### src/rtl/prio_dual_arbiter_pkg.sv
// Shared types and helpers for the dual-channel priority arbiter.
package prio_arb_pkg;

  localparam int N_REQ = 10;
  localparam int IDX_W = 4;
  localparam logic [IDX_W-1:0] CODE_NONE = '0;

  typedef enum logic {
    IDLE  = 1'b0,
    GRANT = 1'b1
  } chan_state_t;

  // Grant code (index+1, 0 = none) to one-hot requester vector.
  function automatic logic [N_REQ-1:0] code2onehot(input logic [IDX_W-1:0] code);
    logic [N_REQ-1:0] oh;
    oh = '0;
    for (int i = 0; i < N_REQ; i++) begin
      if (code == IDX_W'(i + 1)) oh[i] = 1'b1;
    end
    return oh;
  endfunction

endpackage

### src/rtl/prio_dual_arbiter_if.sv
// Requester-side bundle of the dual arbiter: request/enable in, grants out.
interface prio_dual_arbiter_if;
  import prio_arb_pkg::*;

  logic             en;
  logic [N_REQ-1:0] req;
  logic [N_REQ-1:0] gnt;
  logic [IDX_W-1:0] gnt_a_code;
  logic [IDX_W-1:0] gnt_b_code;
  logic             gnt_a_vld;
  logic             gnt_b_vld;
  logic             forced;

  modport master (
    output en, req,
    input  gnt, gnt_a_code, gnt_b_code, gnt_a_vld, gnt_b_vld, forced
  );

  modport slave (
    input  en, req,
    output gnt, gnt_a_code, gnt_b_code, gnt_a_vld, gnt_b_vld, forced
  );

endinterface

### src/rtl/prio_dual_arbiter_enc.sv
// Enhanced priority encoder: codes of the highest and second-highest set bits.
module enhanced_prio
  import prio_arb_pkg::*;
(
  input  logic [N_REQ-1:0] r,
  output logic [IDX_W-1:0] fst,
  output logic [IDX_W-1:0] snd
);

  // Ascending scan: each new set bit pushes the previous winner down to second.
  always_comb begin
    fst = CODE_NONE;
    snd = CODE_NONE;
    for (int i = 0; i < N_REQ; i++) begin
      if (r[i]) begin
        snd = fst;
        fst = IDX_W'(i + 1);
      end
    end
  end

endmodule

### src/rtl/prio_dual_arbiter.sv
// Two shared channels granted by fixed priority, with release handshake,
// hold-time limit and an anti-hog penalty for force-released owners.
module prio_dual_arbiter
  import prio_arb_pkg::*;
#(
  parameter int MAX_HOLD = 15
) (
  input  logic               clk,
  input  logic               rst_n,
  prio_dual_arbiter_if.slave bus
);

  localparam int HOLD_W = $clog2(MAX_HOLD + 1);

  chan_state_t       st_q   [2];
  chan_state_t       st_d   [2];
  logic [IDX_W-1:0]  code_q [2];
  logic [IDX_W-1:0]  code_d [2];
  logic [HOLD_W-1:0] hold_q [2];
  logic [HOLD_W-1:0] hold_d [2];
  logic [N_REQ-1:0]  pen_q, pen_d;
  logic [N_REQ-1:0]  gnt_q, gnt_d;
  logic              forced_q, forced_d;

  logic [N_REQ-1:0]  held, eligible, pref, cand;
  logic [IDX_W-1:0]  fst, snd;

  // Owners currently holding a channel are masked out so nobody owns both.
  always_comb begin
    held = '0;
    for (int c = 0; c < 2; c++) begin
      if (st_q[c] == GRANT) held = held | code2onehot(code_q[c]);
    end
  end

  assign eligible = bus.req & ~held;
  assign pref     = eligible & ~pen_q;
  assign cand     = (pref != '0) ? pref : eligible;

  enhanced_prio u_enc (
    .r   (cand),
    .fst (fst),
    .snd (snd)
  );

  // Next state: release/force of held channels, then new grants on idle ones.
  always_comb begin
    pen_d    = pen_q & bus.req;
    forced_d = 1'b0;
    for (int c = 0; c < 2; c++) begin
      st_d[c]   = st_q[c];
      code_d[c] = code_q[c];
      hold_d[c] = hold_q[c];
      if (st_q[c] == GRANT) begin
        if ((bus.req & code2onehot(code_q[c])) == '0) begin
          st_d[c]   = IDLE;
          code_d[c] = CODE_NONE;
          hold_d[c] = '0;
        end else if (hold_q[c] == HOLD_W'(MAX_HOLD)) begin
          st_d[c]   = IDLE;
          code_d[c] = CODE_NONE;
          hold_d[c] = '0;
          pen_d     = pen_d | code2onehot(code_q[c]);
          forced_d  = 1'b1;
        end else begin
          hold_d[c] = hold_q[c] + 1'b1;
        end
      end
    end

    if (bus.en && (cand != '0)) begin
      if (st_q[0] == IDLE) begin
        st_d[0]   = GRANT;
        code_d[0] = fst;
        hold_d[0] = HOLD_W'(1);
        pen_d     = pen_d & ~code2onehot(fst);
        if ((st_q[1] == IDLE) && (snd != CODE_NONE)) begin
          st_d[1]   = GRANT;
          code_d[1] = snd;
          hold_d[1] = HOLD_W'(1);
          pen_d     = pen_d & ~code2onehot(snd);
        end
      end else if (st_q[1] == IDLE) begin
        st_d[1]   = GRANT;
        code_d[1] = fst;
        hold_d[1] = HOLD_W'(1);
        pen_d     = pen_d & ~code2onehot(fst);
      end
    end

    gnt_d = code2onehot(code_d[0]) | code2onehot(code_d[1]);
  end

  // Registered channel state, penalty vector and outputs.
  always_ff @(posedge clk or negedge rst_n) begin
    if (!rst_n) begin
      for (int c = 0; c < 2; c++) begin
        st_q[c]   <= IDLE;
        code_q[c] <= CODE_NONE;
        hold_q[c] <= '0;
      end
      pen_q    <= '0;
      gnt_q    <= '0;
      forced_q <= 1'b0;
    end else begin
      for (int c = 0; c < 2; c++) begin
        st_q[c]   <= st_d[c];
        code_q[c] <= code_d[c];
        hold_q[c] <= hold_d[c];
      end
      pen_q    <= pen_d;
      gnt_q    <= gnt_d;
      forced_q <= forced_d;
    end
  end

  assign bus.gnt        = gnt_q;
  assign bus.gnt_a_code = code_q[0];
  assign bus.gnt_b_code = code_q[1];
  assign bus.gnt_a_vld  = (st_q[0] == GRANT);
  assign bus.gnt_b_vld  = (st_q[1] == GRANT);
  assign bus.forced     = forced_q;

endmodule

### src/flat_wrapper.sv
// flat-port wrapper written by rule: the top's interface ports become plain ports
module prio_dual_arbiter_flat import prio_arb_pkg::*;
#(
  parameter int MAX_HOLD = 15
)
  (clk, rst_n, bus_en, bus_req, bus_gnt, bus_gnt_a_code, bus_gnt_b_code, bus_gnt_a_vld, bus_gnt_b_vld, bus_forced);
  prio_dual_arbiter_if bus_i ();
  input  logic clk;
  input  logic rst_n;
  input wire logic [$bits(bus_i.en)-1:0] bus_en;
  input wire logic [$bits(bus_i.req)-1:0] bus_req;
  output wire logic [$bits(bus_i.gnt)-1:0] bus_gnt;
  output wire logic [$bits(bus_i.gnt_a_code)-1:0] bus_gnt_a_code;
  output wire logic [$bits(bus_i.gnt_b_code)-1:0] bus_gnt_b_code;
  output wire logic [$bits(bus_i.gnt_a_vld)-1:0] bus_gnt_a_vld;
  output wire logic [$bits(bus_i.gnt_b_vld)-1:0] bus_gnt_b_vld;
  output wire logic [$bits(bus_i.forced)-1:0] bus_forced;
  assign bus_i.en = bus_en;
  assign bus_i.req = bus_req;
  assign bus_gnt = bus_i.gnt;
  assign bus_gnt_a_code = bus_i.gnt_a_code;
  assign bus_gnt_b_code = bus_i.gnt_b_code;
  assign bus_gnt_a_vld = bus_i.gnt_a_vld;
  assign bus_gnt_b_vld = bus_i.gnt_b_vld;
  assign bus_forced = bus_i.forced;
  prio_dual_arbiter #(.MAX_HOLD(MAX_HOLD)) u_core (.clk(clk), .rst_n(rst_n), .bus(bus_i));
endmodule
### config.mk
export PLATFORM = asap7
export DESIGN_NAME = prio_dual_arbiter_flat
export DESIGN_NICKNAME = d
export VERILOG_FILES = /design/src/rtl/prio_dual_arbiter_pkg.sv /design/src/rtl/prio_dual_arbiter_if.sv /design/src/rtl/prio_dual_arbiter_enc.sv /design/src/rtl/prio_dual_arbiter.sv /design/src/flat_wrapper.sv
export SDC_FILE = /design/constraint.sdc
export NUM_CORES = 1
export LEC_CHECK = 0
export BUFFER_PORTS_ARGS = -buffer_cell BUFx2_ASAP7_75t_R
export CAP_MARGIN = 20
export CORE_MARGIN = 3
export CORE_UTILIZATION = 25
export CORNER = TC
export DETAILED_ROUTE_END_ITERATION = 8
export GPL_TIMING_DRIVEN = 0
export PLACE_DENSITY = 0.4
export SLEW_MARGIN = 25
export SYNTH_ARGS = -nofsm -noshare
export SYNTH_HDL_FRONTEND = slang
export SYNTH_HIERARCHICAL = 1
export SYNTH_MINIMUM_KEEP_SIZE = 0
export SYNTH_SLANG_ARGS = --single-unit
export TNS_END_PERCENT = 20
### constraint.sdc
# times in ps, capacitances in fF
create_clock -name clk -period 810 [get_ports clk]
set_input_delay 81 -clock clk [delete_from_list [all_inputs] [get_ports clk]]
set_output_delay 81 -clock clk [all_outputs]
set_load 5 [all_outputs]
Word level (Yosys, flattened, before mapping)
Index checks and enable logic that the tools add are counted.
{ "totals": {"reg_bits": 39, "inputBits": 13, "out_inout_bits": 21} }
{ "classes": {"addsub": 2, "eq_ne": 62, "n_mux": 291, "bitwise_logic": 18, "reduce_logical": 7} }
{ "ops": {"columns": ["cell", "n"], "rows": [
  ["1-bit 2-to-1 mux", 237],
  ["4-bit 2-to-1 mux", 38],
  ["10-bit 2-to-1 mux", 13],
  ["4-bit by 3-bit == test with 1-bit output (second input constant)", 24],
  ["10-bit AND", 8],
  ["4-bit == test (second input constant)", 20],
  ["10-bit NOT", 5],
  ["4-bit by 2-bit == test with 1-bit output (second input constant)", 12],
  ["10-bit OR", 4],
  ["4-bit by 1-bit == test with 1-bit output (second input constant)", 6],
  ["10-bit zero test", 2],
  ["10-bit nonzero test", 2],
  ["8-bit 2-to-1 mux", 2],
  ["4-bit by 1-bit adder with 4-bit output (second input constant)", 2],
  ["4-bit nonzero test", 1],
  ["1-bit logical AND", 2],
  ["2-bit 2-to-1 mux", 1],
  ["1-bit NOT", 1]
]} }

Depth between registers and ports, before layout
Gate-level depths: netlist (run 1).
{ "depth": {"word_depth": 30, "depth_mapped": 24, "ltp_nobuf": 21} }

Hierarchy
The synthesis (run 1) kept the hierarchy.
{ "modules_own_cells": {"columns": ["module", "n_inst", "cells_per_inst", "area_each_um2"], "rows": [
  ["prio_dual_arbiter", 1, 409, 51.730],
  ["enhanced_prio", 1, 57, 5.511]
]} }

Least setup slack after synthesis (run 1)
Ideal clock, no wire load.
{ "synth_timing": {"kind": "flip-flop to flip-flop", "start": "register u_core.code_q (netlist bit u_core/bus.gnt_b_code[1])", "end": "register u_core.gnt_q[2], in the netlist u_core/bus.gnt[2]", "setup_ps": 8.6, "arrival_time_ps": 708.9, "t_required_ps": 801.4, "setup_slack_ps": 92.5, "stages_incl_launch_ff": 22, "period_less_slack_ps": 717.5, "path_cell_list": "DFFASRHQNx1 -> BUFx6f -> OR5x1 -> NAND3x1 -> AND4x1 -> BUFx6f -> AND3x2 -> OA21x2 -> INVx1 -> OA211x2 -> OR4x1 -> OA211x2 -> OAI21x1 -> OR4x1 -> NOR2x1 -> OA21x2 -> OA31x2 -> OA211x2 -> AO21x1 -> BUFx2 -> AND2x2 -> AO32x2"} }
{ "synth_rtl": {"columns": ["item", "line", "source"], "rows": [
  ["from (decl)", "prio_dual_arbiter.sv:17", "logic [IDX_W-1:0] code_q [2];"],
  ["from (signal, indexed assignment)", "prio_dual_arbiter.sv:108", "code_q[c] <= code_d[c];"],
  ["to (signal assigned)", "prio_dual_arbiter.sv:112", "gnt_q <= gnt_d;"],
  ["to (decl)", "prio_dual_arbiter.sv:22", "logic [N_REQ-1:0] gnt_q, gnt_d;"]
]} }

Worst setup path after layout (run 1)
{ "layout_timing": {"start": "register u_core.code_q (netlist bit u_core/bus.gnt_a_code[1])", "end": "register u_core.gnt_q[8], in the netlist u_core/bus.gnt[8]"} }
{ "layout_between": {"elab_cells_between_ends": 76, "classes_between": "eq/ne: 12; mux: 52; bitwise: 6; reduce/logical: 6"} }
{ "layout_rtl": {"columns": ["item", "line", "source"], "rows": [
  ["4-bit by 1-bit == test with 1-bit output, or another cell as far along", "prio_dual_arbiter_pkg.sv:18", "if (code == IDX_W'(i + 1)) oh[i] = 1'b1;"],
  ["1-bit 2-to-1 mux", "prio_dual_arbiter_pkg.sv:18", null],
  ["10-bit 2-to-1 mux *", "prio_dual_arbiter.sv:32", "if (st_q[c] == GRANT) held = held | code2onehot(code_q[c]);"],
  ["10-bit OR", "prio_dual_arbiter.sv:32", null],
  ["10-bit 2-to-1 mux *", "prio_dual_arbiter.sv:32", null],
  ["10-bit NOT *", "prio_dual_arbiter.sv:36", "assign eligible = bus.req & ~held;"],
  ["10-bit AND *", "prio_dual_arbiter.sv:36", null],
  ["10-bit AND", "prio_dual_arbiter.sv:37", "assign pref = eligible & ~pen_q;"],
  ["[... 2 more ...]", null, null],
  ["via u_core.cand[8]", "prio_dual_arbiter.sv:25", "logic [N_REQ-1:0] held, eligible, pref, cand;"],
  ["[... 2 more ...]", null, null],
  ["via u_core.fst[3]", "prio_dual_arbiter.sv:26", "logic [IDX_W-1:0] fst, snd;"],
  ["4-bit 2-to-1 mux", "prio_dual_arbiter.sv:83", "end else if (st_q[1] == IDLE) begin"],
  ["4-bit 2-to-1 mux", "prio_dual_arbiter.sv:72", "if (st_q[0] == IDLE) begin"],
  ["8-bit 2-to-1 mux *", "prio_dual_arbiter.sv:71", "if (bus.en && (cand != '0)) begin"],
  ["4-bit == test", "prio_dual_arbiter_pkg.sv:18", null],
  ["1-bit 2-to-1 mux", "prio_dual_arbiter_pkg.sv:18", null],
  ["10-bit OR *", "prio_dual_arbiter.sv:91", "gnt_d = code2onehot(code_d[0]) | code2onehot(code_d[1]);"],
  ["via u_core.gnt_d[8]", "prio_dual_arbiter.sv:22", null]
]} }
Mark *: on every way through the listed nets, which the timed path passes. The rest lies on a longest branch. The select of a mux whose other input is x is not followed.

==> impl_summary.log, run 1 <==
INFO  metric synth.avg_cell_area = 0.123 µm²
INFO  metric postSynth.topFlopCell = DFFASRHQNx1_ASAP7_75t_R
INFO  metric clk-insertion-delay-late = 59 ps
INFO  metric grt_max_degree = 40
INFO  metric tritoncts = built
INFO  metric postSynthCellCount = 466
INFO  metric fmaxAchievable = around 1300 MHz
INFO  metric postSynth.asyncResetShare = 100%
INFO  metric area_growth = 14.5%
INFO  metric synth_area = around 57 µm²
INFO  metric leakagePower = 0.0479 µW
INFO  metric cts_setup_buffers = 0
INFO  metric max_cap_violations = 0
INFO  metric crit_path_top_delay_cell = DFFASRHQNx1_ASAP7_75t_R
INFO  metric detailedPlacementHpwl = 1.42 mm
INFO  metric drc_errors = 0
INFO  metric regToRegStartpoint = u_core/bus.gnt_a_code[1]
INFO  metric maxSlewViolCount = 0
INFO  metric finalCriticalPeriod = 787 ps
INFO  metric cts.htree.levels = 2
INFO  metric cts-buffers-inserted = 5
INFO  metric ys_warn_count = 34
INFO  metric core_region_area = 224 µm²
INFO  metric placement.io_buffers = 33
INFO  metric critical_path.top_delay_family = simple AND/OR/NAND/NOR gates
INFO  metric timing_worst_setup_path_type = flop to flop
INFO  metric grt_first_pass_wirelength = 2.61 mm
INFO  metric postCtsHoldBufs = 0
INFO  metric die-height = ~21 µm
INFO  metric grt_setup_unrepaired = false
INFO  metric layout-drive-gt1-share = 33.5%
INFO  metric critical_path_peak_fanout = 10
INFO  metric initial_utilization = 25.6%
INFO  metric min-delay-path-class = input pin to asynchronous set/reset pin
INFO  metric finalCritPeriodShare = 97.1%
INFO  metric first_global_vias = 4277
INFO  metric globalRoute.totalOverflow = 0
INFO  metric normalized_max_slew_margin = 38.8%
INFO  metric totalWireLength = around 1.8 mm
INFO  metric timing.setup.tns = 0 ps
INFO  metric synth_top_area_cell = DFFASRHQNx1_ASAP7_75t_R
INFO  metric postSynthRegisterBits = 39
INFO  metric crit_chain = BUFx2 > OR4x1 > NAND3x1 > AND4x1 > BUFx6f > AND3x2 > OA21x2 > BUFx6f > OR3x1 > BUFx3 > OR5x1 > AND5x1 > OAI21x1 > OR4x1 > NOR2x1 > OA21x2 > OA31x2 > OA211x2 > AO21x1 > BUFx2 > AND3x1 > AO32x2
INFO  metric io_pins = 34
INFO  metric gp_congestion = 0.579
INFO  metric worst_slack = 23.2 ps
INFO  metric ir_drop = 0.00151 V
INFO  metric worst_clock_skew = between 3 and 4 ps
INFO  metric avgRoutedWirePerCell = 2.72 µm
INFO  metric netlist_top_cells_area = DFFASRHQNx1_ASAP7_75t_R, AND2x2_ASAP7_75t_R, INVx1_ASAP7_75t_R, AND3x1_ASAP7_75t_R, AO21x1_ASAP7_75t_R
INFO  metric antenna_cells_inserted = 0
INFO  metric via_per_inst = 7.67
INFO  metric synth.top_cell.area_share = between 20% and 30%
INFO  metric cts.clk_slew.worst_paths = between 20 and 25 ps
INFO  metric endpoint_kind = flop
INFO  metric buffers_and_inverters_on_the_worst_path = 5
INFO  metric firstDrtPassIters = 4
INFO  metric via_count = between 5000 and 6000
INFO  metric critical_path_start_type = flop
INFO  metric startpoint = u_core/bus.gnt_a_code[1]
INFO  metric clockRootBuffer = BUFx4_ASAP7_75t_R
INFO  metric die_area = 447 µm²
INFO  metric synth-seq-area-share = 25.8%
INFO  metric grt_use_total = about 4.6%
INFO  metric floorplan.die.width = 21.1 µm
INFO  metric clock_sink_count = 39
INFO  metric power-per-cell-area = 6330 mW/mm²
INFO  metric number_of_antenna_violating_nets_in_the_routed_design = 0
INFO  metric cp.arrival = 828 ps
INFO  metric placement_rows = 55
INFO  metric status = completed
INFO  metric p_total = 415 µW
INFO  metric drt_iter0_markers = 144
INFO  metric worstPathRequired = 851 ps
INFO  metric critical-path-max-stage-delay = 83 ps
INFO  metric finalHoldViolations = 0
INFO  metric postCtsResizedCells = 0
INFO  metric setup-violations-final = 0
INFO  metric cts_max_path_buffers = 2
INFO  metric detailedPlace.worstSlack = 26.1 ps
INFO  metric tightest_slew = 196 ps
INFO  metric nets = 558
INFO  metric synth_cell_types = 50
-- worst paths after layout --
path	cells after the start	endpoint	slack [ps]
setup / recovery	22	u_core/bus.gnt[8]	23
max in group asynchronous	1	u_core/pen_q[7]	712
min in group clk	3	u_core/pen_q[2]	58
hold reg to reg	2	u_core/hold_q[6]	76
hold / removal	1	u_core/bus.gnt_a_code[3]	47
setup reg to reg	22	u_core/bus.gnt[8]	23
-- Yosys cell counts, types with 2 or more instances --
cell type,n
INVx1_ASAP7_75t_R,65
BUFx3_ASAP7_75t_R,3
BUFx12f_ASAP7_75t_R,2
NOR2x2_ASAP7_75t_R,2
OA211x2_ASAP7_75t_R,10
NOR2x1_ASAP7_75t_R,22
OR5x1_ASAP7_75t_R,6
AND4x2_ASAP7_75t_R,2
BUFx6f_ASAP7_75t_R,10
AOI21x1_ASAP7_75t_R,7
DFFASRHQNx1_ASAP7_75t_R,39
BUFx4f_ASAP7_75t_R,2
AO22x1_ASAP7_75t_R,4
INVx3_ASAP7_75t_R,5
OAI21x1_ASAP7_75t_R,6
OA33x2_ASAP7_75t_R,2
AND5x1_ASAP7_75t_R,6
AOI211x1_ASAP7_75t_R,4
NAND2x1_ASAP7_75t_R,22
OR2x2_ASAP7_75t_R,8
AO32x1_ASAP7_75t_R,16
AO21x1_ASAP7_75t_R,24
NOR3x1_ASAP7_75t_R,7
XOR2x2_ASAP7_75t_R,2
AOI221x1_ASAP7_75t_R,8
OR4x1_ASAP7_75t_R,16
AOI22x1_ASAP7_75t_R,6
AND3x1_ASAP7_75t_R,30
AO31x2_ASAP7_75t_R,6
XNOR2x2_ASAP7_75t_R,2
INVx4_ASAP7_75t_R,2
INVx2_ASAP7_75t_R,5
AND4x1_ASAP7_75t_R,14
OR3x1_ASAP7_75t_R,14
BUFx2_ASAP7_75t_R,11
AO221x1_ASAP7_75t_R,6
AND2x2_ASAP7_75t_R,34
OA222x2_ASAP7_75t_R,2
AO32x2_ASAP7_75t_R,5
OA21x2_ASAP7_75t_R,19
-- sequential cells by signal, indices dropped and copies added, names as in the netlist --
| signal | cells |
|---|---|
| u_core/bus.gnt_b_vld | 1 |
| u_core/hold_q | 8 |
| u_core/bus.gnt_a_vld | 1 |
| u_core/bus.forced | 1 |
| u_core/bus.gnt_b_code | 4 |
| u_core/bus.gnt_a_code | 4 |
| u_core/bus.gnt | 10 |
| u_core/pen_q | 10 |
-- layout make-up --
type	count	area (µm²)
inverters	77	3.67
flip-flops and latches	39	14.8
clock buffers	7	0.787
tie cells	39	1.71
plain buffers	28	3.28
repair buffers	34	2.55
clock inverters	1	0.0875
multi-input cells	321	35.5
fillers	1121	158
well taps	110	3.21
-- routing by layer --
metal	share of wire, %	wire (µm)	global-route usage [%]	vias up
M4	6.2	110	1.09	41
M1	-	-	-	1816
M5	4.2	74	1.52	0
M3	45	808	8.57	284
M6	0	0	0	0
M7	0	0	0	-
M2	44	788	11.4	2890
-- stage by stage --
stage	std cells	hold slack, ps	util, %	instance area (µm²)
6_report	656	46.9	29.3	65.5
5_1_grt	656	50.3	29.3	65.5
4_1_cts	655	53.8	29.2	65.4
3_5_place_dp	647	77.5	28.8	64.5
3_3_place_gp	647	76.3	28.8	64.5
2_1_floorplan	504	59.8	-	58.9
-- power breakdown --
part           internal [µW]  switching [µW]
Combinational            120             182
Sequential              62.9            12.3
Clock                   18.1            20.0
Total                    201             214
-- kinds of logic (layout without fill, tap and decap cells) --
family,count (synthesis),after routing,synth area share [%]
AOI/OAI and AO/OA,130,130,29.4
and+or+nand+nor,186,186,31.2
adders and majority gates,1,1,0.229
DFF,39,39,25.8
buffers and inverters,105,147,12.1
other,1,39,0.0764
xor gates and xnor gates,4,4,1.12
-- cell usage in the layout (no fill, tap or decap), drive strengths merged, types with 4 or more instances in the layout --
master     count
INV           78
BUF           69
DFFASRHQN     39
TIEHI         39
AND2          34
AND3          31
AO21          24
NOR2          24
NAND2         22
AO32          21
OA21          19
OR4           16
AND4          16
OR3           14
OA211         10
AOI221         8
OR2            8
NOR3           7
AOI21          7
OR5            7
AND5           6
AO221          6
AOI22          6
AO31           6
OAI21          6
AO22           4
AOI211         4
(Power assumes the default switching activity.)
==> run 2, diff against run 1 <==
==> constraint.sdc (replaced) <==
# times in ps, capacitances in fF
create_clock -name clk -period 894 [get_ports clk]
set_input_delay 223.5 -clock clk [delete_from_list [all_inputs] [get_ports clk]]
set_output_delay 223.5 -clock clk [all_outputs]
set_load 5 [all_outputs]
==> run 2 against run 1 <==
Effect of this change: register-to-register slack better by 79 ps; sequential cell count unchanged; first-iteration DRC count down 2.1%; worst setup slack better by 57 ps; sequential power down 7.7%; count of clock-buffer cells in the layout unchanged; final cell count down 0.15%; via count down 0.26%; wire length down 0.11%; utilization down 0.065 points; clock power down 9.4%.
==> impl_summary.log, run 2 (synthesized netlist as in run 1, its figures left out) <==
INFO  metric status = completed
INFO  metric placement_rows = 55
INFO  metric nets = 557
INFO  metric cts-buffers-inserted = 5
INFO  metric layout-drive-gt1-share = between 30% and 40%
INFO  metric post-route-util = 29.2%
INFO  metric antenna_cells_inserted = 0
INFO  metric initial_utilization = between 20% and 30%
INFO  metric drc_errors = 0
INFO  metric startpoint = bus_req[5]
INFO  metric grt_first_pass_wirelength = 2.61 mm
INFO  metric regToRegStartpoint = u_core/bus.gnt_b_code[1]
INFO  metric via_per_inst = 7.66
INFO  metric tightest_slew = 195 ps
INFO  metric via_count = 5018
INFO  metric number_of_antenna_violating_nets_in_the_routed_design = 0
INFO  metric setup-violations-final = 0
INFO  metric worst_slack = 80.0 ps
INFO  metric finalCriticalPeriod = 814 ps
INFO  metric totalWireLength = 1.78 mm
INFO  metric rr_endpoint = u_core/bus.gnt[8]
INFO  metric max_cap_violations = 0
INFO  metric timing_worst_setup_path_type = input pin to flop
INFO  metric finalHoldViolations = 0
INFO  metric cp-endpoint = u_core/bus.gnt[8]
INFO  metric globalRoute.totalOverflow = 0
INFO  metric floorplan.die.width = between 20 and 25 µm
INFO  metric normalized_max_slew_margin = 39.0%
INFO  metric finalCritPeriodShare = 91.1%
INFO  metric cts.clk_slew.worst_paths = 24 ps
INFO  metric area_growth = 14.2%
INFO  metric timing.setup.tns = 0 ps
INFO  metric worstPathRequired = 935 ps
INFO  metric placement.io_buffers = 33
INFO  metric postCtsHoldBufs = 0
INFO  metric first_global_vias = 4277
INFO  metric fmaxAchievable = 1230 MHz
INFO  metric io_pins = 34
INFO  metric ir_drop = 0.00136 V
INFO  metric r2r.worst_path.cells = 22
INFO  metric leakagePower = 0.0477 µW
INFO  metric final_cell_mix = INVx1_ASAP7_75t_R, BUFx2_ASAP7_75t_R, DFFASRHQNx1_ASAP7_75t_R, TIEHIx1_ASAP7_75t_R, AND2x2_ASAP7_75t_R
INFO  metric tritoncts = built
INFO  metric endpoint_kind = flop
INFO  metric clk-insertion-delay-late = 59 ps
INFO  metric cts_max_path_buffers = 2
INFO  metric place_area = 64.5 µm²
INFO  metric clock_sink_count = 39
INFO  metric final_design_area_no_fill = 65.4 µm²
INFO  metric maxSlewViolCount = 0
INFO  metric grt_use_total = 4.64%
INFO  metric min-delay-path-class = flop to flop
INFO  metric critical_path_start_type = input pin
INFO  metric cts.htree.levels = 2
INFO  metric core_region_area = 224 µm²
INFO  metric commonest_non_fill_non_tap_cell_in_the_layout = INVx1_ASAP7_75t_R
INFO  metric avgRoutedWirePerCell = approximately 2.7 µm
INFO  metric clockRootBuffer = BUFx4_ASAP7_75t_R
INFO  metric critical_path_peak_fanout = 9
INFO  metric firstDrtPassIters = 4
INFO  metric detailedPlacementHpwl = 1.42 mm
INFO  metric detailedPlace.worstSlack = 19.5 ps
INFO  metric drt_iter0_markers = roughly 140
INFO  metric fill_cell_instance_count_of_the_final_layout = 1122
INFO  metric die_area = about 450 µm²
INFO  metric cp.arrival = 855 ps
INFO  metric cts_setup_buffers = 0
INFO  metric grt_max_degree = 40
INFO  metric postCtsResizedCells = 0
INFO  metric r2r_setup_slack = 102 ps
INFO  metric worst_clock_skew = ~4.1 ps
INFO  metric die-height = approximately 21 µm
INFO  metric gp_congestion = 0.579
INFO  metric power-per-cell-area = about 5700 mW/mm²
INFO  metric grt_setup_unrepaired = false
==> run 2: cell types whose count changed in the layout (fill, tap and decap cells not counted) <==
cell	delta
BUFx6f_ASAP7_75t_R	-1
==> run 2: worst max-delay path: stages <==
cell                 delay, ps
BUFx2_ASAP7_75t_R           22
AND2x2_ASAP7_75t_R          25
NAND3x1_ASAP7_75t_R         16
AND4x1_ASAP7_75t_R          37
BUFx6f_ASAP7_75t_R          25
AND3x2_ASAP7_75t_R          37
OA21x2_ASAP7_75t_R          29
BUFx6f_ASAP7_75t_R          21
OR3x1_ASAP7_75t_R           18
BUFx3_ASAP7_75t_R           26
OR5x1_ASAP7_75t_R           26
AND5x1_ASAP7_75t_R          47
OAI21x1_ASAP7_75t_R         30
OR4x1_ASAP7_75t_R           49
NOR2x1_ASAP7_75t_R          26
OA21x2_ASAP7_75t_R          29
OA31x2_ASAP7_75t_R          27
OA211x2_ASAP7_75t_R         26
AO21x1_ASAP7_75t_R          16
BUFx2_ASAP7_75t_R           27
AND3x1_ASAP7_75t_R          33
AO32x2_ASAP7_75t_R          33
==> run 2: worst min path at each step <==
stage	startpoint	depth (start not counted)	to	slack [ps]
final	u_core/hold_q[6]	2	u_core/hold_q[6]	76
after global routing	u_core/hold_q[6]	2	u_core/hold_q[6]	80
after CTS	u_core/hold_q[6]	2	u_core/hold_q[6]	77
after detailed placement	u_core/hold_q[6]	2	u_core/hold_q[6]	78
after global placement	u_core/hold_q[6]	2	u_core/hold_q[6]	76
after floorplan	u_core/hold_q[6]	2	u_core/hold_q[6]	72
==> run 2: layout make-up <==
| class | instances | area [µm²] | share of cell area (%) |
|---|---|---|---|
| Inverter | 77 | 3.67 | 5.62 |
| Multi-Input combinational cell | 321 | 35.5 | 54.2 |
| Clock inverter | 1 | 0.0875 | 0.134 |
| Clock buffer | 7 | 0.787 | 1.20 |
| Sequential cell | 39 | 14.8 | 22.6 |
| Buffer | 28 | 3.28 | 5.02 |
| Timing Repair Buffer | 33 | 2.41 | 3.68 |
| Tie cell | 39 | 1.71 | 2.61 |
| Tap cell | 110 | 3.21 | 4.91 |
==> run 2: routing by layer <==
layer | up-vias | wire length [µm] | global-route usage (%)
M4 | 42 | 122 | 1.09
M1 | 1814 | - | -
M2 | 2858 | 772 | 11.4
M5 | 0 | 75 | 1.52
M7 | - | 0 | 0
M6 | 0 | 0 | 0
M3 | 304 | 809 | 8.57
==> run 2: metrics by stage <==
step	power [µW]	hold WS, ps	std cells
2_1_floorplan	290	72.4	504
3_3_place_gp	340	76.3	647
3_5_place_dp	339	77.5	647
4_1_cts	375	77.1	655
5_1_grt	390	79.9	655
6_report	374	76.1	655
==> run 2: power by group <==
| part | switching [µW] | internal (µW) |
|---|---|---|
| Sequential | 12.3 | 57.0 |
| Clock | 18.1 | 16.4 |
| Combinational | 163 | 107 |
| Total | 193 | 180 |
